This design was run with modified .lib files in place of the original ASAP7 PDK's. Gate delays, capacitances and power were changed (see the excerpt below), so these are not the results of the original ASAP7. The PDK's .lef, .gds and wire RC files are unchanged.

==> src/rtl/vga_pkg.sv <==
// Shared VGA raster definitions: axis segment lengths and the axis state encoding.
package vga_pkg;

    // Raster counters are 10 bits wide; 799 and 524 both fit.
    localparam int unsigned CNT_W = 10;
    // Frames-per-game-tick counter width; GAME_DIV ranges 1..63.
    localparam int unsigned GAME_W = 6;

    localparam int unsigned H_VISIBLE = 640;
    localparam int unsigned H_FRONT   = 16;
    localparam int unsigned H_SYNC    = 96;
    localparam int unsigned H_BACK    = 48;
    localparam int unsigned H_TOTAL   = H_VISIBLE + H_FRONT + H_SYNC + H_BACK;

    localparam int unsigned V_VISIBLE = 480;
    localparam int unsigned V_FRONT   = 10;
    localparam int unsigned V_SYNC    = 2;
    localparam int unsigned V_BACK    = 33;
    localparam int unsigned V_TOTAL   = V_VISIBLE + V_FRONT + V_SYNC + V_BACK;

    typedef enum logic [1:0] {
        ACTIVE,
        FRONT,
        SYNC,
        BACK
    } axis_state_e;

endpackage

==> src/rtl/vga_axis_counter.sv <==
// One raster axis: a count walking ACTIVE -> FRONT -> SYNC -> BACK and wrapping to 0.
// sync_n and active are registered alongside the count so they carry no skew against it.
module vga_axis_counter
    import vga_pkg::*;
#(
    parameter int unsigned VISIBLE = 640,
    parameter int unsigned FRONT_LEN = 16,
    parameter int unsigned SYNC_LEN = 96,
    parameter int unsigned BACK_LEN = 48
) (
    input  logic             clk,
    input  logic             rst,
    input  logic             step,
    output logic [CNT_W-1:0] cnt,
    output axis_state_e      state,
    output logic             sync_n,
    output logic             active,
    output logic             wrap
);

    localparam int unsigned TOTAL = VISIBLE + FRONT_LEN + SYNC_LEN + BACK_LEN;

    // Last count of each segment; reaching it on a step moves to the next segment.
    localparam logic [CNT_W-1:0] END_ACTIVE = CNT_W'(VISIBLE - 1);
    localparam logic [CNT_W-1:0] END_FRONT  = CNT_W'(VISIBLE + FRONT_LEN - 1);
    localparam logic [CNT_W-1:0] END_SYNC   = CNT_W'(VISIBLE + FRONT_LEN + SYNC_LEN - 1);
    localparam logic [CNT_W-1:0] END_TOTAL  = CNT_W'(TOTAL - 1);

    logic [CNT_W-1:0] cnt_q;
    axis_state_e      state_q;
    logic             sync_n_q;
    logic             active_q;

    // '>=' rather than '==' so a corrupted count still wraps on the next step.
    assign wrap = (cnt_q >= END_TOTAL);

    // Axis FSM: count, segment state and the decoded sync/active flags update together.
    always_ff @(posedge clk or posedge rst) begin
        if (rst) begin
            cnt_q    <= '0;
            state_q  <= ACTIVE;
            sync_n_q <= 1'b1;
            active_q <= 1'b1;
        end else if (step) begin
            if (wrap) begin
                cnt_q    <= '0;
                state_q  <= ACTIVE;
                sync_n_q <= 1'b1;
                active_q <= 1'b1;
            end else begin
                cnt_q <= cnt_q + CNT_W'(1);
                unique case (state_q)
                    ACTIVE: begin
                        if (cnt_q == END_ACTIVE) begin
                            state_q  <= FRONT;
                            active_q <= 1'b0;
                        end
                    end
                    FRONT: begin
                        if (cnt_q == END_FRONT) begin
                            state_q  <= SYNC;
                            sync_n_q <= 1'b0;
                        end
                    end
                    SYNC: begin
                        if (cnt_q == END_SYNC) begin
                            state_q  <= BACK;
                            sync_n_q <= 1'b1;
                        end
                    end
                    BACK: begin
                        state_q <= BACK;
                    end
                endcase
            end
        end
    end

    assign cnt    = cnt_q;
    assign state  = state_q;
    assign sync_n = sync_n_q;
    assign active = active_q;

endmodule

==> src/rtl/vga_timing_gen.sv <==
// VGA raster timing: pixel prescaler, H/V axis counters, line/frame pulses and game tick.
// The segment lengths default to 640x480@60; they are exposed only so a reduced raster
// can be built for quick checks.
module vga_timing_gen
    import vga_pkg::*;
#(
    parameter int unsigned PIX_DIV = 4,
    parameter int unsigned GAME_DIV = 1,
    parameter int unsigned H_VIS = H_VISIBLE,
    parameter int unsigned H_FP = H_FRONT,
    parameter int unsigned H_SW = H_SYNC,
    parameter int unsigned H_BP = H_BACK,
    parameter int unsigned V_VIS = V_VISIBLE,
    parameter int unsigned V_FP = V_FRONT,
    parameter int unsigned V_SW = V_SYNC,
    parameter int unsigned V_BP = V_BACK
) (
    input  logic             clk,
    input  logic             rst,
    output logic             pix_en,
    output logic [CNT_W-1:0] h_cnt,
    output logic [CNT_W-1:0] v_cnt,
    output logic             valid,
    output logic             hsync,
    output logic             vsync,
    output logic             line_start,
    output logic             frame_tick,
    output logic             game_tick
);

    localparam int unsigned        PRESC_W    = (PIX_DIV > 1) ? $clog2(PIX_DIV) : 1;
    localparam logic [PRESC_W-1:0] PRESC_LAST = PRESC_W'(PIX_DIV - 1);
    localparam logic [GAME_W-1:0]  GAME_LAST  = GAME_W'(GAME_DIV - 1);

    logic [PRESC_W-1:0] presc_q;
    logic               pix_en_q;
    logic               h_wrap;
    logic               v_wrap;
    logic               v_step;
    logic               frame_evt;
    logic               h_sync_n;
    logic               v_sync_n;
    logic               h_active;
    logic               v_active;
    axis_state_e        h_state;
    axis_state_e        v_state;
    logic [GAME_W-1:0]  frame_cnt_q;
    logic               line_start_q;
    logic               frame_tick_q;
    logic               game_tick_q;

    // Registered pix_en puts the first strobe PIX_DIV clocks after reset release.
    always_ff @(posedge clk or posedge rst) begin
        if (rst) begin
            presc_q  <= '0;
            pix_en_q <= 1'b0;
        end else begin
            pix_en_q <= (presc_q == PRESC_LAST);
            presc_q  <= (presc_q >= PRESC_LAST) ? '0 : presc_q + PRESC_W'(1);
        end
    end

    // The vertical axis advances on the pixel that wraps the line.
    assign v_step    = pix_en_q & h_wrap;
    assign frame_evt = v_step & v_wrap;

    vga_axis_counter #(
        .VISIBLE   (H_VIS),
        .FRONT_LEN (H_FP),
        .SYNC_LEN  (H_SW),
        .BACK_LEN  (H_BP)
    ) u_h_axis (
        .clk    (clk),
        .rst    (rst),
        .step   (pix_en_q),
        .cnt    (h_cnt),
        .state  (h_state),
        .sync_n (h_sync_n),
        .active (h_active),
        .wrap   (h_wrap)
    );

    vga_axis_counter #(
        .VISIBLE   (V_VIS),
        .FRONT_LEN (V_FP),
        .SYNC_LEN  (V_SW),
        .BACK_LEN  (V_BP)
    ) u_v_axis (
        .clk    (clk),
        .rst    (rst),
        .step   (v_step),
        .cnt    (v_cnt),
        .state  (v_state),
        .sync_n (v_sync_n),
        .active (v_active),
        .wrap   (v_wrap)
    );

    // Axis states are carried for debug visibility only; the flags already decode them.
    logic unused_state;
    assign unused_state = ^{h_state, v_state};

    // Wrap pulses land in the same cycle the counters show 0.
    always_ff @(posedge clk or posedge rst) begin
        if (rst) begin
            line_start_q <= 1'b0;
            frame_tick_q <= 1'b0;
        end else begin
            line_start_q <= v_step;
            frame_tick_q <= frame_evt;
        end
    end

    // Game divider: fires with every GAME_DIV-th frame wrap, aligned with frame_tick.
    always_ff @(posedge clk or posedge rst) begin
        if (rst) begin
            frame_cnt_q <= '0;
            game_tick_q <= 1'b0;
        end else begin
            game_tick_q <= 1'b0;
            if (frame_evt) begin
                if (frame_cnt_q >= GAME_LAST) begin
                    frame_cnt_q <= '0;
                    game_tick_q <= 1'b1;
                end else begin
                    frame_cnt_q <= frame_cnt_q + GAME_W'(1);
                end
            end
        end
    end

    assign pix_en     = pix_en_q;
    assign valid      = h_active & v_active;
    assign hsync      = h_sync_n;
    assign vsync      = v_sync_n;
    assign line_start = line_start_q;
    assign frame_tick = frame_tick_q;
    assign game_tick  = game_tick_q;

endmodule

==> config.mk <==
export PLATFORM = asap7
export DESIGN_NAME = vga_timing_gen
export DESIGN_NICKNAME = d
export VERILOG_FILES = /design/src/rtl/vga_pkg.sv /design/src/rtl/vga_axis_counter.sv /design/src/rtl/vga_timing_gen.sv
export SDC_FILE = /design/constraint.sdc
export NUM_CORES = 1
export LEC_CHECK = 0
export ABC_AREA = 1
export BUFFER_PORTS_ARGS = -buffer_cell BUFx2_ASAP7_75t_R
export CAP_MARGIN = 10
export CORE_MARGIN = 1.5
export CORE_UTILIZATION = 38
export CORNER = TC
export CTS_BUF_LIST = BUFx8_ASAP7_75t_R
export DETAILED_ROUTE_END_ITERATION = 12
export GPL_ROUTABILITY_DRIVEN = 0
export HOLD_SLACK_MARGIN = 15.0
export PLACE_DENSITY_LB_ADDON = 0.15
export SLEW_MARGIN = 20
export SYNTH_ARGS = -nofsm -noshare
export SYNTH_HDL_FRONTEND = slang
export SYNTH_SLANG_ARGS = --single-unit
export TC_NLDM_LIB_FILES = /design/modified/asap7sc7p5t_AO_RVT_TT_nldm_211120.lib /design/modified/asap7sc7p5t_INVBUF_RVT_TT_nldm_220122.lib /design/modified/asap7sc7p5t_OA_RVT_TT_nldm_211120.lib /design/modified/asap7sc7p5t_SIMPLE_RVT_TT_nldm_211120.lib /design/modified/asap7sc7p5t_SEQ_RVT_TT_nldm_220123.lib
==> constraint.sdc <==
# times in ps, capacitances in fF
create_clock -name clk -period 270 [get_ports clk]
set_input_delay 54 -clock clk [delete_from_list [all_inputs] [get_ports clk]]
set_output_delay 54 -clock clk [all_outputs]
set_load 0.5 [all_outputs]
==> asap7_excerpts/config.mk <==
# From asap7/config.mk (excerpt)
# A value set with ?= is a default, which the design's own settings replace.
export DONT_USE_CELLS          = *x1p*_ASAP7* *xp*_ASAP7*
export DONT_USE_CELLS          += SDF* ICG*
export IO_PLACER_H             ?= M4
export IO_PLACER_V             ?= M5
export PLACE_DENSITY ?= 0.60
export MIN_ROUTING_LAYER       ?= M2
export MIN_CLK_ROUTING_LAYER   ?= M4
export MAX_ROUTING_LAYER       ?= M7
==> asap7_excerpts/tech.lef <==
# From asap7/lef/asap7_tech_1x_201209.lef (excerpt)
LAYER M2
  TYPE ROUTING ;
  DIRECTION HORIZONTAL ;
  WIDTH 0.018 ;
  PITCH 0.045 0.036 ;
END M2
LAYER M3
  TYPE ROUTING ;
  DIRECTION VERTICAL ;
  PITCH 0.036 ;
  WIDTH 0.018 ;
END M3
LAYER M4
  TYPE ROUTING ;
  DIRECTION HORIZONTAL ;
  PITCH 0.048 ;
  WIDTH 0.024 ;
END M4
LAYER M5
  TYPE ROUTING ;
  DIRECTION VERTICAL ;
  PITCH 0.048 ;
  WIDTH 0.024 ;
END M5
LAYER M6
  TYPE ROUTING ;
  DIRECTION HORIZONTAL ;
  PITCH 0.064 ;
  WIDTH 0.032 ;
END M6
LAYER M7
  TYPE ROUTING ;
  DIRECTION VERTICAL ;
  PITCH 0.064 ;
  WIDTH 0.032 ;
  TYPE ROUTING ;
  DIRECTION VERTICAL ;
END M7
# From asap7/lef/asap7sc7p5t_28_R_1x_220121a.lef (excerpt)
SITE asap7sc7p5t
  CLASS CORE ;
  SIZE 0.054 BY 0.270 ;
END asap7sc7p5t
==> asap7_excerpts/setRC.tcl <==
# From asap7/setRC.tcl (excerpt)
# kohm/um and fF/um, for estimates until the routed wires are extracted.
set_layer_rc -layer M2 -resistance 4.62311E-02 -capacitance 1.84542E-01
set_layer_rc -layer M3 -resistance 3.63251E-02 -capacitance 1.53955E-01
set_layer_rc -layer M4 -resistance 2.03083E-02 -capacitance 1.89434E-01
set_layer_rc -layer M5 -resistance 1.93005E-02 -capacitance 1.71593E-01
set_layer_rc -layer M6 -resistance 1.18619E-02 -capacitance 1.76146E-01
set_layer_rc -layer M7 -resistance 1.25311E-02 -capacitance 1.47030E-01
set_wire_rc -signal -resistance 3.23151E-02 -capacitance 1.73323E-01
set_wire_rc -clock -resistance 5.13971E-02 -capacitance 1.44549E-01
==> asap7_excerpts/modified/cells.lib <==
/* modified .lib (not the original values) */
/* An excerpt, not the whole library; the values are the modified ones that the flow read. Cells:
   for some kinds of gate, the type with the most total area after synthesis (run 1). It also covers
   part of the worst setup path after layout (run 1). Delay tables are given for some arcs of that
   path, cut to the rows and columns near its slews and loads. Where several tables fit an arc's
   edges, the slowest sets its delay; tables that set no delay on this path are left out. The other
   tables are samples, cut to their first index points. Units and nominal conditions, the same in
   each file, are given once. Everything else is left out. */
/* /design/modified/asap7sc7p5t_AO_RVT_TT_nldm_211120.lib (modified) */
library (asap7sc7p5t_AO_RVT_TT_nldm_211120) {
  delay_model : table_lookup;
  capacitive_load_unit (1,ff);
  leakage_power_unit : "1pW";
  time_unit : "1ps";
  voltage_unit : "1V";
  nom_voltage : 0.7;
  lu_table_template (delay_template_7x7_x1) {
    variable_1 : input_net_transition;
    variable_2 : total_output_net_capacitance;
  }
  cell (AOI211x1_ASAP7_75t_R) {
    area : 0.17496;
    pin (Y) {
      direction : output;
      function : "(!A1 * !B * !C) + (!A2 * !B * !C)";
      timing () {
        related_pin : "B";
        timing_sense : negative_unate;
        timing_type : combinational;
        when : "(!A1 * A2 * !C)";
        cell_fall (delay_template_7x7_x1) {
          index_1 ("40, 80, 160");
          index_2 ("0.72, 1.44, 2.88");
          values ( \
            "12.4285, 15.1236, 19.4654", \
            "16.7233, 20.3618, 26.3836", \
            "22.5749, 27.5585, 35.72" \
          );
        }
      }
    }
    pin (A1) {
      direction : input;
      capacitance : 0.624228;
    }
    pin (A2) {
      direction : input;
      capacitance : 0.687844;
    }
    pin (B) {
      direction : input;
      capacitance : 0.669311;
    }
    pin (C) {
      direction : input;
      capacitance : 0.732784;
    }
  }
  cell (AOI21x1_ASAP7_75t_R) {
    area : 0.11664;
    leakage_power () {
      value : 110.454;
    }
    pin (Y) {
      direction : output;
      function : "(!A1 * !B) + (!A2 * !B)";
    }
    pin (A1) {
      direction : input;
      capacitance : 0.845515;
    }
    pin (A2) {
      direction : input;
      capacitance : 0.7321;
    }
    pin (B) {
      direction : input;
      capacitance : 0.862121;
    }
  }
}
/* /design/modified/asap7sc7p5t_INVBUF_RVT_TT_nldm_220122.lib (modified) */
library (asap7sc7p5t_INVBUF_RVT_TT_nldm_211120) {
  lu_table_template (delay_template_7x7_x1) {
    variable_1 : input_net_transition;
    variable_2 : total_output_net_capacitance;
  }
  cell (BUFx2_ASAP7_75t_R) {
    area : 0.0729;
    leakage_power () {
      value : 81.8556;
    }
    pin (Y) {
      direction : output;
      function : "A";
      timing () {
        related_pin : "A";
        timing_sense : positive_unate;
        timing_type : combinational;
        cell_rise (delay_template_7x7_x1) {
          index_1 ("5, 10, 20");
          index_2 ("1.44, 2.88");
          values ( \
            "11.3118, 13.5265", \
            "12.4992, 14.6674", \
            "14.6571, 16.8399" \
          );
        }
      }
    }
    pin (A) {
      direction : input;
      capacitance : 0.406052;
    }
  }
  cell (INVx1_ASAP7_75t_R) {
    area : 0.04374;
    leakage_power () {
      value : 24.0446;
    }
    pin (Y) {
      direction : output;
      function : "!A";
      timing () {
        related_pin : "A";
        timing_sense : negative_unate;
        timing_type : combinational;
        cell_rise (delay_template_7x7_x1) {
          index_1 ("5, 10, 20");
          index_2 ("0.72, 1.44");
          values ( \
            "4.00615, 5.70792", \
            "5.04563, 6.73722", \
            "6.72406, 8.85579" \
          );
        }
      }
    }
    pin (A) {
      direction : input;
      capacitance : 0.440149;
    }
  }
}
/* /design/modified/asap7sc7p5t_OA_RVT_TT_nldm_211120.lib (modified) */
library (asap7sc7p5t_OA_RVT_TT_nldm_211120) {
  lu_table_template (delay_template_7x7_x1) {
    variable_1 : input_net_transition;
    variable_2 : total_output_net_capacitance;
  }
  power_lut_template (power_template_7x7_x1) {
    variable_1 : input_transition_time;
    variable_2 : total_output_net_capacitance;
  }
  cell (OAI21x1_ASAP7_75t_R) {
    area : 0.11664;
    leakage_power () {
      value : 121.874;
    }
    pin (Y) {
      direction : output;
      function : "(!A1 * !A2) + (!B)";
      timing () {
        related_pin : "A2";
        timing_sense : negative_unate;
        timing_type : combinational;
        cell_fall (delay_template_7x7_x1) {
          index_1 ("5, 10, 20, 40");
          index_2 ("1.44, 2.88, 5.76");
          values ( \
            "7.32, 10.3342, 16.3146", \
            "8.21827, 11.2486, 17.2365", \
            "9.85361, 13.0323, 19.0196", \
            "12.3632, 16.0421, 22.5574" \
          );
        }
      }
      internal_power () {
        related_pin : "B";
        when : "(!A1 * A2)";
        rise_power (power_template_7x7_x1) {
          index_1 ("5, 10, 20");
          index_2 ("0.72, 1.44");
          values ( \
            "0.261812, 0.264624", \
            "0.254186, 0.259279", \
            "0.250872, 0.252361" \
          );
        }
      }
    }
    pin (A1) {
      direction : input;
      capacitance : 0.934416;
    }
    pin (A2) {
      direction : input;
      capacitance : 0.800097;
    }
    pin (B) {
      direction : input;
      capacitance : 1.05058;
    }
  }
}
/* /design/modified/asap7sc7p5t_SIMPLE_RVT_TT_nldm_211120.lib (modified) */
library (asap7sc7p5t_SIMPLE_RVT_TT_nldm_211120) {
  lu_table_template (delay_template_7x7_x1) {
    variable_1 : input_net_transition;
    variable_2 : total_output_net_capacitance;
  }
  power_lut_template (power_template_7x7_x1) {
    variable_1 : input_transition_time;
    variable_2 : total_output_net_capacitance;
  }
  cell (AND2x2_ASAP7_75t_R) {
    area : 0.08748;
    leakage_power () {
      value : 73.3951;
    }
    pin (Y) {
      direction : output;
      function : "(A * B)";
      timing () {
        related_pin : "A";
        timing_sense : positive_unate;
        timing_type : combinational;
        cell_rise (delay_template_7x7_x1) {
          index_1 ("5, 10");
          index_2 ("1.44, 2.88, 5.76");
          values ( \
            "14.7162, 17.4298, 22.1446", \
            "15.6335, 18.339, 23.0719" \
          );
        }
      }
    }
    pin (A) {
      direction : input;
      capacitance : 0.468826;
    }
    pin (B) {
      direction : input;
      capacitance : 0.510532;
    }
  }
  cell (NAND2x1_ASAP7_75t_R) {
    area : 0.08748;
    leakage_power () {
      value : 79.3749;
    }
    pin (Y) {
      direction : output;
      function : "(!A) + (!B)";
      timing () {
        related_pin : "B";
        timing_sense : negative_unate;
        timing_type : combinational;
        cell_rise (delay_template_7x7_x1) {
          index_1 ("10, 20, 40, 80");
          index_2 ("0.72, 1.44, 2.88");
          values ( \
            "9.34904, 12.1151, 17.5189", \
            "12.2437, 15.4375, 20.8394", \
            "16.3538, 20.7113, 27.4953", \
            "22.2205, 28.2408, 37.4311" \
          );
        }
      }
      internal_power () {
        related_pin : "B";
        rise_power (power_template_7x7_x1) {
          index_1 ("5, 10, 20");
          index_2 ("0.72, 1.44, 2.88");
          values ( \
            "0.141543, 0.147174, 0.151734", \
            "0.135975, 0.140386, 0.145489", \
            "0.130466, 0.133823, 0.138907" \
          );
        }
      }
    }
    pin (A) {
      direction : input;
      capacitance : 0.851557;
    }
    pin (B) {
      direction : input;
      capacitance : 0.851685;
    }
  }
  cell (NAND3x1_ASAP7_75t_R) {
    area : 0.16038;
    pin (Y) {
      direction : output;
      function : "(!A) + (!B) + (!C)";
      timing () {
        related_pin : "A";
        timing_sense : negative_unate;
        timing_type : combinational;
        cell_rise (delay_template_7x7_x1) {
          index_1 ("20, 40, 80");
          index_2 ("5.76, 11.52");
          values ( \
            "32.8152, 53.9131", \
            "39.4735, 60.7036", \
            "52.5999, 74.6569" \
          );
        }
      }
    }
    pin (A) {
      direction : input;
      capacitance : 1.11248;
    }
    pin (B) {
      direction : input;
      capacitance : 1.08388;
    }
    pin (C) {
      direction : input;
      capacitance : 1.03888;
    }
  }
  cell (NOR2x1_ASAP7_75t_R) {
    area : 0.08748;
    leakage_power () {
      value : 35.287;
    }
    pin (Y) {
      direction : output;
      function : "(!A * !B)";
    }
    pin (A) {
      direction : input;
      capacitance : 0.921251;
    }
    pin (B) {
      direction : input;
      capacitance : 0.935806;
    }
  }
  cell (NOR2x2_ASAP7_75t_R) {
    area : 0.1458;
    pin (Y) {
      direction : output;
      function : "(!A * !B)";
      timing () {
        related_pin : "A";
        timing_sense : negative_unate;
        timing_type : combinational;
        cell_fall (delay_template_7x7_x1) {
          index_1 ("40, 80");
          index_2 ("2.88, 5.76, 11.52");
          values ( \
            "22.3485, 28.5537, 38.5473", \
            "29.8484, 38.4905, 51.8152" \
          );
        }
      }
    }
    pin (A) {
      direction : input;
      capacitance : 1.77633;
    }
    pin (B) {
      direction : input;
      capacitance : 1.88676;
    }
  }
  cell (TIEHIx1_ASAP7_75t_R) {
    area : 0.04374;
    leakage_power () {
      value : 0.42088;
    }
    pin (H) {
      direction : output;
      function : "1";
    }
  }
  cell (XOR2x2_ASAP7_75t_R) {
    area : 0.16038;
    leakage_power () {
      value : 126.826;
    }
    pin (Y) {
      direction : output;
      function : "(A * !B) + (!A * B)";
      timing () {
        related_pin : "A";
        timing_sense : positive_unate;
        timing_type : combinational;
        when : "!B";
        cell_rise (delay_template_7x7_x1) {
          index_1 ("5, 10");
          index_2 ("1.44, 2.88");
          values ( \
            "23.0693, 26.9818", \
            "24.2774, 28.1872" \
          );
        }
      }
    }
    pin (A) {
      direction : input;
      capacitance : 0.681419;
    }
    pin (B) {
      direction : input;
      capacitance : 0.719303;
    }
  }
}
/* /design/modified/asap7sc7p5t_SEQ_RVT_TT_nldm_220123.lib (modified) */
library (asap7sc7p5t_SEQ_RVT_TT_nldm_220123) {
  lu_table_template (delay_template_7x7) {
    variable_1 : input_net_transition;
    variable_2 : total_output_net_capacitance;
  }
  power_lut_template (passive_power_template_7x1) {
    variable_1 : input_transition_time;
  }
  cell (DFFASRHQNx1_ASAP7_75t_R) {
    area : 0.37908;
    leakage_power () {
      value : 164.476;
    }
    pin (QN) {
      direction : output;
      function : "IQN";
      timing () {
        related_pin : "CLK";
        timing_sense : non_unate;
        timing_type : rising_edge;
        cell_rise (delay_template_7x7) {
          index_1 ("5, 10, 20");
          index_2 ("1.44, 2.88, 5.76, 11.52");
          values ( \
            "51.3901, 59.1515, 71.9889, 94.0822", \
            "52.958, 60.7247, 73.5629, 95.6565", \
            "56.0272, 63.7854, 76.6193, 98.7314" \
          );
        }
      }
    }
    pin (CLK) {
      direction : input;
      capacitance : 0.337916;
      internal_power () {
        when : "(!D * !RESETN * !SETN * !QN)";
        rise_power (passive_power_template_7x1) {
          index_1 ("5, 10, 20");
          values ( \
            "0.250993, 0.248262, 0.243674" \
          );
        }
      }
    }
    pin (D) {
      direction : input;
      capacitance : 0.410026;
    }
    pin (RESETN) {
      direction : input;
      capacitance : 0.540047;
    }
    pin (SETN) {
      direction : input;
      capacitance : 0.787999;
    }
    ff (IQN,IQNN) {
      clear : "!SETN";
      clocked_on : "CLK";
      next_state : "!D";
      preset : "!RESETN";
    }
  }
}
Results with the modified .lib:
Word level (Yosys, flattened, before mapping)
Index checks and enable logic that the tools add are counted. W data, S select, Z words.

Input port bits: 2. Output and inout port bits: 27. Flip-flop bits (word level): 34. Logic and storage cells: 83.

Order comparisons: 3. Reductions and logical operators: 14. Bitwise logic cells: 3. $add $sub $neg: 3. Multiplexer cells: 28. Equal/unequal tests: 19.

Operator list (number): $eq A10 B10 Y1 const B (3); $eq A10 B9 Y1 const B (3); $add A10 B1 Y10 const B (2); $ge A10 B10 Y1 const B (2); $mux W10 (2); $mux W2 (9); $ne A3 B2 Y1 const B (6); $pmux W2 S4 (2); $reduce_and A4 Y1 (4); $mux W1 (13); $eq A2 B2 Y1 const B (5); $reduce_bool A2 Y1 (4); $reduce_and A3 Y1 (2); $reduce_bool A3 Y1 (2); $eq A2 B1 Y1 const B (2); $logic_not A2 Y1 (2); $pmux W1 S2 (2); $and A1 B1 Y1 (3); $add A2 B1 Y2 const B (1); $ge A2 B2 Y1 const B (1).

Depth between registers and ports, before layout
Gate-level depths: netlist (run 1).

Word-level depth: 4. Mapped depth: 10. Depth with buffers taken out: 9.

Cells and area by module
Synthesis (run 1) repeated with hierarchy kept, for this count alone.

Cell total of the unflattened synthesis: 251. Area total of the unflattened synthesis: 32.849 µm².

By module, submodules not included: vga_axis_counter at u_v_axis (cells an instance 117, seq. area each 5.307 µm², times used 1, area each 15.076 µm²); vga_axis_counter at u_h_axis (cells an instance 118, seq. area each 5.307 µm², times used 1, area each 14.930 µm²); vga_timing_gen (cells an instance 16, seq. area each 1.895 µm², times used 1, area each 2.843 µm²).

Worst setup path before layout (run 1)
No wires, ideal clock.

Kind: reg-to-reg. Start: register u_h_axis.cnt_q[0], in the netlist u_h_axis.cnt[0]. End: register u_h_axis.cnt_q[8], in the netlist u_h_axis.cnt[8]. Data arrival time: 182.1 ps. Required time: 253.3 ps. Setup time: 16.7 ps. Slack: 71.2 ps. Clock period less this slack: 198.8 ps. Stages on the path, launching flop included: 8. Path buffers: 1. Cells stage by stage: DFFASRHQNx1 NOR2x2 NAND2x1 OAI21x1 NAND3x1 BUFx6f AO21x1 OA21x2.

Word-level cells in the longest chain between the ends: 2. Elaborated cells between the ends (all ways): 3. Classes of those cells: add/sub: 1; order compare: 1; mux: 1.

RTL lines: from (decl) (RTL line vga_axis_counter.sv:29) `logic [CNT_W-1:0] cnt_q;`; from (signal assigned) (RTL line vga_axis_counter.sv:51) `cnt_q <= cnt_q + CNT_W'(1);`; $add A10 B1 Y10 or $ge A10 B10 Y1 (tied branches) (RTL line vga_axis_counter.sv:51, vga_axis_counter.sv:35); $mux W10 (*) (RTL line vga_axis_counter.sv:45) `if (wrap) begin`.

Mark *: on every way between the ends. The rest lies on a longest branch, timed or not. A chain may end at the register's enable or synchronous reset.

Final worst setup path (run 1)
Start: register u_h_axis.cnt_q[0], in the netlist u_h_axis.cnt[0]. End: register u_v_axis.state_q[1], in the netlist u_v_axis.state[1].

Word-level cells in the longest chain between the ends: 3.

RTL lines: $ge A10 B10 Y1 (RTL line vga_axis_counter.sv:35) `assign wrap = (cnt_q >= END_TOTAL);`; $and A1 B1 Y1 (RTL line vga_timing_gen.sv:64) `assign v_step = pix_en_q & h_wrap;`; $reduce_and A4 Y1 (no line); to (signal assigned) (RTL line vga_axis_counter.sv:41) `state_q <= ACTIVE;`; to (signal assigned) (RTL line vga_axis_counter.sv:47) `state_q <= ACTIVE;`; to (signal assigned) (RTL line vga_axis_counter.sv:55) `state_q <= FRONT;`; to (decl) (RTL line vga_axis_counter.sv:30) `axis_state_e state_q;`.

Every way passes these cells.

The excerpt's cells in the synthesized netlist (run 1)
Instances and area: DFFASRHQNx1 (number 33, area of all instances 12.510 µm²); NAND2x1 (number 26, area of all instances 2.274 µm²); OAI21x1 (number 19, area of all instances 2.216 µm²); INVx1 (number 48, area of all instances 2.100 µm²); AOI21x1 (number 17, area of all instances 1.983 µm²); NOR2x1 (number 19, area of all instances 1.662 µm²); AND2x2 (number 16, area of all instances 1.400 µm²); NAND3x1 (number 6, area of all instances 0.962 µm²); AOI211x1 (number 5, area of all instances 0.875 µm²); NOR2x2 (number 3, area of all instances 0.437 µm²); BUFx2 (number 5, area of all instances 0.364 µm²); XOR2x2 (number 2, area of all instances 0.321 µm²); TIEHIx1 (number 1, area of all instances 0.044 µm²); other types (12) (number 49, area of all instances 4.972 µm²); total (number 249, area of all instances 32.120 µm²).

Worst setup path after layout (run 1), arc by arc
With extracted wires. A load is pins plus wire; the timer also models wire resistance, so a delay can differ from the table's value at that load.

Kind: reg-to-reg. Launch clock arrival: 29.5 ps.

Arcs: DFFASRHQNx1 (pins CLK->QN, edges rise->rise, input wire delay 0.0 ps, input slew 9.6 ps, fanout 4, output load 3.87 fF, cell delay 64.9 ps); NOR2x2 (pins A->Y, edges rise->fall, input wire delay 0.3 ps, input slew 44.5 ps, fanout 6, output load 4.95 fF, cell delay 27.7 ps); NAND2x1 (pins B->Y, edges fall->rise, input wire delay 0.4 ps, input slew 30.3 ps, fanout 1, output load 0.84 fF, cell delay 15.0 ps); OAI21x1 (pins A2->Y, edges rise->fall, input wire delay 0.0 ps, input slew 15.5 ps, fanout 5, output load 4.96 fF, cell delay 16.4 ps); NAND3x1 (pins A->Y, edges fall->rise, input wire delay 0.2 ps, input slew 27.5 ps, fanout 13, output load 10.46 fF, cell delay 51.8 ps); AOI211x1 (pins B->Y, edges rise->fall, input wire delay 2.0 ps, input slew 101.4 ps, fanout 2, output load 1.88 fF, cell delay 24.2 ps); AOI21x1 (pins B->Y, edges fall->rise, input wire delay 0.2 ps, input slew 28.5 ps, fanout 1, output load 0.47 fF, cell delay 10.8 ps).

Data arrival time: 243.5 ps. Required time: 282.7 ps. Slack: 39.2 ps.

Results with the modified .lib:
==> results.yml, run 1 <==
placed_design:
  port_buffers: 28
  placed_cell_area_um2: 36.8
  hpwl_um: 487
  post-place-ws_ps: 38.1
  dpl.cell_count: 368
yosys:
  syn_avg_cell_area_um2: 0.129
  yosysUniqueCellTypes: 25
  synth-seq-cells: 33
  netlist_area_um2: 32.1
  synth_most_common_cell: "INVx1"
  synth_seq_area_share_pct: 38.9
  synth_top_cell_area_share_pct: 38.9
  ys.flop_type: "DFFASRHQNx1"
  async_flop_share_pct: 100
  ys_warn_count: 1
  synthTopCellsByCount: "INVx1, DFFASRHQNx1, NAND2x1"
  synthTopCellsByArea: "DFFASRHQNx1, NAND2x1, OAI21x1, INVx1, AOI21x1"
  synth_top_area_cell: "DFFASRHQNx1"
  synth_cells: 249
timing:
  finalCritPeriodShare_pct: 85.5
  maxSlewHeadroom_pct: 68.3
  rsz0062_at_grt: "false"
  final_max_slew_viol_count: 0
  finalSetupViolCount: 0
  fin_crit_ps: 231
  fin_ws_ps: 39.2
  setup-tns-final_ps: 0
  finalHoldViolCount: 0
  whs_ps: 31.0
  skew_ps: 1.36
  tightest_slew_ps: 101
  fmax_mhz: 4330
detailed_routing:
  drtPass1Iterations: 4
  viasPerCell: 5.88
  routedWlPerCell_um: 1.66
  antenna_left: 0
  drtIter0Drc: 32
  vias: 2211
  wl_um: 625
  route.detailed.drc: 0
global_routing:
  grt_pass1_wl_um: 1020
  grt_overflow: 0
  grt_max_degree: 22
  grt_pass1_vias: 2051
  track_usage_pct: 5.27
run:
  cap_violations: 0
pwr:
  clockPowerShare_pct: 52.3
  p_sw_share_pct: 30.0
  pwr-share-comb_pct: 3.0
  p_seq_share_pct: 44.7
  leakagePower_nw: 20.3
  power.internal_mw: 0.122
  power.total_mw: 0.175
  switching_power_mw: 0.0524
  powerDensity_nw_per_um2: 4600
  ir_drop_uv: 1920
cells_and_area:
  layoutNonFillerInstCount: 376
  utilization_pct: 46.4
  num_antenna_cells: 0
  area_delta_synth_final_pct: 18.2
  final_nets: 311
  post-route-cell-area_um2: 38.0
  drive_above_1_share_pct: 22.9
clock_network:
  cts.path.max_buffers: 2
  root_buffer: "BUFx8"
  post_cts_resized: 0
  clk_latency_ps: 30
  h-tree-depth: 2
  tritoncts: "built"
  cts_hold_buf: 0
  postCtsSetupBuffers: 0
  cts_made_buffers: 5
  cts.sinks: 33
  clk_pin_slew_ps: 10
hold_path:
  min-delay-path-class: "in2async"
worst_setup_path:
  worstPathMaxFanout: 13
  r2r_slack_ps: 39
  path_cells: "NOR2x2, NAND2x1, OAI21x1, NAND3x1, AOI211x1, AOI21x1"
  worstPathArrival_ps: 243
  required_ps: 283
  cp_slowest_stage_delay_ps: 65
  crit_family: "simple AND/OR/NAND/NOR gates"
  worst_setup_path_end_kind: "register"
  critical_path_buf_inv_count: 0
  critPathKind: "reg2reg"
  crit_slowest_cell: "DFFASRHQNx1"
  cp-start-kind: "register"
floorplan:
  rows: 33
  start_util_pct: 39.3
  io-pin-count: 29
  die_area_um2: 149
  dieWidth_um: 12.2
  die_h_um: 12.2
  core_um2: 81.8
status:
  status: "completed"
-- cells by family after synthesis --
kind of cell,count (synthesis),share of synthesized area [%]
and+or+nand+nor,88,26.2
xor gates and xnor gates,2,0.999
other,1,0.136
buffers and inverters,62,10.1
DFF,33,38.9
AOI/OAI and AO/OA,63,23.6
-- state kept, by name (all words and copies together) (netlist names), 2 cells and up --
signal and flops:
u_h_axis.state 2, u_v_axis.cnt 10, presc_q 2, u_v_axis.state 2, u_h_axis.cnt 10
-- layout make-up --
type                       count  area [µm²]
tie                           33        1.44
timing repair buffer          31        2.30
tap                           66        1.92
fill                         456        43.8
clock inverter                 3       0.262
sequential                    33        12.5
multi-input combinational    153        16.3
inverter                      52        2.33
clock buffer                   5       0.875
-- power by group through the flow --
stage	clock network, mW	registers (mW)	logic (mW)
5_1_grt	0.0982	0.0779	0.00592
3_5_place_dp	0	0.0793	0.00518
2_1_floorplan	0	0.0793	0.00403
6_report	0.0914	0.0780	0.00519
3_3_place_gp	0	0.0793	0.00514
4_1_cts	0.0933	0.0781	0.00518
-- cell usage in the layout, fill, tap and decap left out, types with 3 or more instances in the layout --
cell / Yosys / routed
AND2x2: 16 / 16
AND3x1: 16 / 16
AO21x1: 11 / 11
AOI211x1: 5 / 5
AOI21x1: 17 / 17
BUFx2: 5 / 28
BUFx3: 3 / 3
BUFx8: 0 / 5
DFFASRHQNx1: 33 / 33
INVx1: 48 / 48
INVx2: 4 / 4
NAND2x1: 26 / 26
NAND3x1: 6 / 6
NOR2x1: 19 / 19
NOR2x2: 3 / 3
OA21x2: 3 / 3
OAI21x1: 19 / 19
TIEHIx1: 1 / 33
-- layer usage --
layer	share of wire, %	track usage, %	vias to the layer above	wire length (µm)
M2	45	12.7	1238	280
M1	-	-	870	-
M7	0	0	-	0
M5	3.0	1.29	0	19
M4	5.4	1.54	21	34
M6	0	0	0	0
M3	47	10.1	82	291
-- path summary, 6_finish.rpt --
check / from / endpoint / cells after the start
max: u_h_axis.cnt[0] / u_v_axis.state[1] / 6
min: rst / pix_en / 2
max reg2reg: u_h_axis.cnt[0] / u_v_axis.state[1] / 6
min reg2reg: presc_q[0] / presc_q[0] / 0
max in group asynchronous: rst / line_start / 3
min in group clk: presc_q[0] / presc_q[0] / 0
Power figures use the tool's default switching activity.
==> run 2, diff against run 1 <==
--- a/config.mk
+++ b/config.mk
@@ -15,7 +15,7 @@
 export DETAILED_ROUTE_END_ITERATION = 12
 export GPL_ROUTABILITY_DRIVEN = 0
 export HOLD_SLACK_MARGIN = 15.0
-export PLACE_DENSITY_LB_ADDON = 0.15
+export PLACE_DENSITY = 0.61
 export SLEW_MARGIN = 20
 export SYNTH_ARGS = -nofsm -noshare
 export SYNTH_HDL_FRONTEND = slang
Results with the modified .lib:
==> run 2 against run 1 <==
Net effect: worst hold slack better by 1.2 ps; clock power up 6.1%; count of clock-buffer cells in the layout up 2; sequential power about the same; clock skew down 0.33 ps; critical path depth up 1; flip-flop and latch count unchanged; first-iteration DRC count up 34%; global-route usage down 0.21 points; non-clock buffer count unchanged; design area up 0.38%; setup slack better by 1.9 ps; largest cell class unchanged.
==> results.yml, run 2 (synthesis gave the netlist of run 1 again) <==
cells_and_area:
  post-route-cell-area_um2: 38.1
  final_common_cell: "INVx1"
  layoutNonFillerInstCount: 376
  fill_cells: 470
  drive_above_1_share_pct: 22.9
  num_antenna_cells: 0
  utilization_pct: 46.6
  final_nets: 311
  area_delta_synth_final_pct: 18.7
  final_cell_mix: "INVx1, DFFASRHQNx1, TIEHIx1, BUFx2, NAND2x1"
detailed_routing:
  drtIter0Drc: 43
  route.detailed.drc: 0
  wl_um: 599
  vias: 2211
  routedWlPerCell_um: 1.59
  routed-wl-m3_um: 292
  drtPass1Iterations: 2
  viasPerCell: 5.88
  antenna_left: 0
  wirelength_m2_um: 253
  wl_m4_um: 39
placed_design:
  post-place-ws_ps: 40.9
  dpl.cell_count: 368
  hpwl_um: 476
  port_buffers: 28
  placed_cell_area_um2: 36.8
worst_setup_path:
  required_ps: 282
  worstPathMaxFanout: 13
  worstPathArrival_ps: 241
  worst_setup_path_end_kind: "register"
  critPathKind: "reg2reg"
  cp-startpoint: "u_h_axis.cnt[0]"
  r2r-start: "u_h_axis.cnt[0]"
  cp-start-kind: "register"
clock_network:
  clk_latency_ps: 29
  cts.sinks: 33
  cts.path.max_buffers: 2
  h-tree-depth: 2
  cts_made_buffers: 5
  post_cts_resized: 0
  tritoncts: "built"
  clk_pin_slew_ps: 9
  cts_hold_buf: 0
  postCtsSetupBuffers: 0
  root_buffer: "BUFx8"
timing:
  skew_ps: 1.03
  maxSlewHeadroom_pct: 68.9
  setup-tns-final_ps: 0
  rsz0062_at_grt: "false"
  finalHoldViolCount: 0
  finalSetupViolCount: 0
  final_max_slew_viol_count: 0
  finalCritPeriodShare_pct: 84.8
  fmax_mhz: 4370
  tightest_slew_ps: 99.6
  fin_crit_ps: 229
  fin_ws_ps: 41.1
hold_path:
  min-delay-path-class: "in2async"
floorplan:
  rows: 33
  dieWidth_um: 12.2
  io-pin-count: 29
  die_h_um: 12.2
  core_um2: 81.8
  die_area_um2: 149
  start_util_pct: 39.3
global_routing:
  grt_overflow: 0
  grt_pass1_vias: 2045
  grt_max_degree: 22
  grt_pass1_wl_um: 969
  track_usage_pct: 5.07
status:
  status: "completed"
pwr:
  ir_drop_uv: 1700
  leakagePower_nw: 20.5
  powerDensity_nw_per_um2: 4730
run:
  cap_violations: 0
==> run 2: cell types whose count changed in the layout (fill, tap and decap cells not counted) <==
cell / previous run / this run
INVx4: 1 / 0
BUFx8: 5 / 7
INVx3: 1 / 0
INVx2: 4 / 5
INVx5: 1 / 0
==> run 2: report_power, final <==
part,total [mW],internal (mW),switching (mW)
Sequential,0.0781,0.0781,0
Clock,0.0970,0.0552,0.0418
Combinational,0.00523,0.000326,0.00489
Total,0.180,0.134,0.0467
==> run 2: layout make-up <==
type / count / area, µm² / area share, %
Multi-Input combinational cell: 153 / 16.3 / 42.8
Clock inverter: 1 / 0.0583 / 0.153
Clock buffer: 7 / 1.22 / 3.21
Sequential cell: 33 / 12.5 / 32.8
Tap cell: 66 / 1.92 / 5.05
Inverter: 52 / 2.33 / 6.12
Tie cell: 33 / 1.44 / 3.79
Timing Repair Buffer: 31 / 2.30 / 6.04
==> run 2: routing by layer <==
layer  vias up  part of all wire, %  GRT usage [%]
M1         870                    -              -
M2        1231                   42           11.3
M3          86                   49           10.4
M4          24                  6.5           1.70
M5           0                  2.3           1.18
M6           0                    0              0
M7           -                    0              0
==> run 2: worst paths after layout <==
path	end	slack [ps]	cells past startpoint
worst max-delay path	u_v_axis.state[0]	41	7
worst min-delay path	pix_en	32	2
worst max register to register	u_v_axis.state[0]	41	7
worst min register to register	u_v_axis.sync_n	48	3
max in group asynchronous	line_start	189	3
min in group clk	u_v_axis.sync_n	48	3
==> run 2: worst max-delay path, cell delays in order, from the launching register on <==
cell	delay (ps)
DFFASRHQNx1	67
NOR2x2	25
NAND2x1	11
OAI21x1	21
NAND3x1	40
AOI21x1	22
NAND2x1	14
OAI21x1	9
==> run 2: metrics by stage <==
step	power (mW)	hold slack, ps
after global routing	0.188	33.1
after global placement	0.0845	46.2
after detailed placement	0.0845	46.7
after CTS	0.182	32.8
final	0.180	32.1
after floorplan	0.0834	44.4
==> run 3, diff against run 2 <==
--- a/config.mk
+++ b/config.mk
@@ -15,7 +15,7 @@
 export DETAILED_ROUTE_END_ITERATION = 12
 export GPL_ROUTABILITY_DRIVEN = 0
 export HOLD_SLACK_MARGIN = 15.0
-export PLACE_DENSITY = 0.61
+export PLACE_DENSITY = 0.63
 export SLEW_MARGIN = 20
 export SYNTH_ARGS = -nofsm -noshare
 export SYNTH_HDL_FRONTEND = slang
==> constraint.sdc (replaced) <==
# times in ps, capacitances in fF
create_clock -name clk -period 200 [get_ports clk]
set_input_delay 40 -clock clk [delete_from_list [all_inputs] [get_ports clk]]
set_output_delay 40 -clock clk [all_outputs]
set_load 0.5 [all_outputs]
Results with the modified .lib:
==> run 3 against run 2 <==
Net effect: setup slack lost 31 ps; largest cell class unchanged; design area up 4.7%; core utilization up 2.2 points; sequential share of layout area decreased by 1.5 points; die area did not move; cell count rose by 6.1%; non-clock buffer count is 23 higher; critical path depth rose by 1; power is 24% higher; count of clock-buffer cells in the layout fell by 2; sequential power increased by 36%; highest routed layer unchanged.
==> results.yml, run 3 (synthesis gave the netlist of run 1 again) <==
status:
  status: "completed"
floorplan:
  rows: 33
  dieWidth_um: 12.2
  die_h_um: 12.2
  die_area_um2: 149
  io-pin-count: 29
  start_util_pct: 39.3
  core_um2: 81.8
detailed_routing:
  drtPass1Iterations: 2
  highest_layer: "M5"
  routedWlPerCell_um: 1.55
  drtIter0Drc: 92
  wl_m4_um: 44
  wl_um: 617
  antenna_left: 0
  routed-wl-m3_um: 295
  route.detailed.drc: 0
  wirelength_m2_um: 259
  vias: 2311
  viasPerCell: 5.79
run:
  cap_violations: 0
cells_and_area:
  final_common_cell: "INVx1"
  drive_above_1_share_pct: 27.3
  layoutNonFillerInstCount: 399
  num_antenna_cells: 0
  fill_cells: 454
  area_delta_synth_final_pct: 24.2
  utilization_pct: 48.8
  final_cell_mix: "INVx1, DFFASRHQNx1, TIEHIx1, BUFx2, NAND2x1"
  final_nets: 334
clock_network:
  h-tree-depth: 2
  cts.path.max_buffers: 2
  clk_pin_slew_ps: 9
  cts_made_buffers: 5
  cts_hold_buf: 0
  post_cts_resized: 0
  root_buffer: "BUFx8"
  tritoncts: "built"
  cts.sinks: 33
  clk_latency_ps: 29
worst_setup_path:
  required_ps: 213
  critPathKind: "reg2reg"
  r2r-start: "u_h_axis.cnt[0]"
  crit_slowest_cell: "DFFASRHQNx1"
  worst_setup_path_end_kind: "register"
  rr_worst_depth: 8
  path_cells: "NOR2x2, NAND2x1, OAI21x1, NAND3x1, BUFx3, AOI21x1, NAND2x1, OAI21x1"
  cp-start-kind: "register"
  r2r_slack_ps: 10
  worstPathArrival_ps: 203
  r2r-end: "u_v_axis.state[0]"
  worstPathMaxFanout: 5
  cp_slowest_stage_delay_ps: 60
timing:
  fmax_mhz: 5270
  tightest_slew_ps: 107
  maxSlewHeadroom_pct: 66.6
  finalSetupViolCount: 0
  skew_ps: 1.06
  fin_crit_ps: 190
  finalHoldViolCount: 0
  final_max_slew_viol_count: 0
  setup-tns-final_ps: 0
  finalCritPeriodShare_pct: 94.9
placed_design:
  hpwl_um: 495
  port_buffers: 28
  dpl.cell_count: 387
global_routing:
  grt_overflow: 0
  grt_max_degree: 25
  grt_pass1_wl_um: 1040
  grt_pass1_vias: 2141
  track_usage_pct: 5.36
pwr:
  power.total_mw: 0.223
  powerDensity_nw_per_um2: 5590
  leakagePower_nw: 23.1
  ir_drop_uv: 1910
hold_path:
  min-delay-path-class: "in2async"
-- run 3: cell count changes in the layout (fill, tap and decap cells not counted), sizes merged --
cell / before / now
INV: 53 / 55
BUF: 38 / 59
-- run 3: cell type report --
cell class              count  area, µm²  area share, %
multi-input cells         153       16.3           40.9
flip-flops and latches     33       12.5           31.3
well taps                  66       1.92           4.82
clock buffers               5      0.875           2.19
clock inverters             3      0.131          0.329
tie cells                  33       1.44           3.62
repair buffers             54       4.37           11.0
inverters                  52       2.33           5.85
-- run 3: worst max-delay path by stage --
stage / start / endpoint / slack, ps
after floorplan: u_h_axis.cnt[0] / u_h_axis.cnt[8] / 1
after global placement: u_h_axis.cnt[4] / u_h_axis.state[0] / 10
after detailed placement: u_h_axis.cnt[4] / u_h_axis.state[0] / 7
after CTS: u_h_axis.cnt[4] / u_h_axis.state[0] / 6
after global routing: u_h_axis.cnt[0] / u_v_axis.state[0] / -1
final: u_h_axis.cnt[0] / u_v_axis.state[0] / 10
-- run 3: worst max-delay path, delay by kind of cell, from the launching register on --
kind                   cells  cell delay [ps]
and+or+nand+nor            4               58
DFF                        1               60
buffers and inverters      1               14
AOI/OAI and AO/OA          3               40
-- run 3: where the power goes --
group          switching [mW]  internal (mW)
clock network          0.0556         0.0550
logic                 0.00658       0.000437
registers                   0          0.106
-- run 3: stage by stage --
step | setup WS, ps | area (µm²) | hold WS, ps
6_report | 10.2 | 39.9 | 29.3
3_5_place_dp | 7.21 | 38.5 | 46.6
4_1_cts | 6.20 | 39.6 | 30.7
3_3_place_gp | 10.2 | 38.5 | 45.8
2_1_floorplan | 1.16 | 33.5 | 44.4
5_1_grt | -1.46 | 39.9 | 32.8
-- run 3: what timing repair did --
action                     4_1_cts  5_1_grt
setup buffers                    0        4
hold endpoints to repair         0        0
setup endpoints to repair        0        3
-- run 3: metal layers --
layer,vias to the layer above,global-route usage [%]
M4,22,1.78
M7,-,0
M1,916,-
M6,0,0
M5,0,1.81
M3,76,10.2
M2,1297,12.4
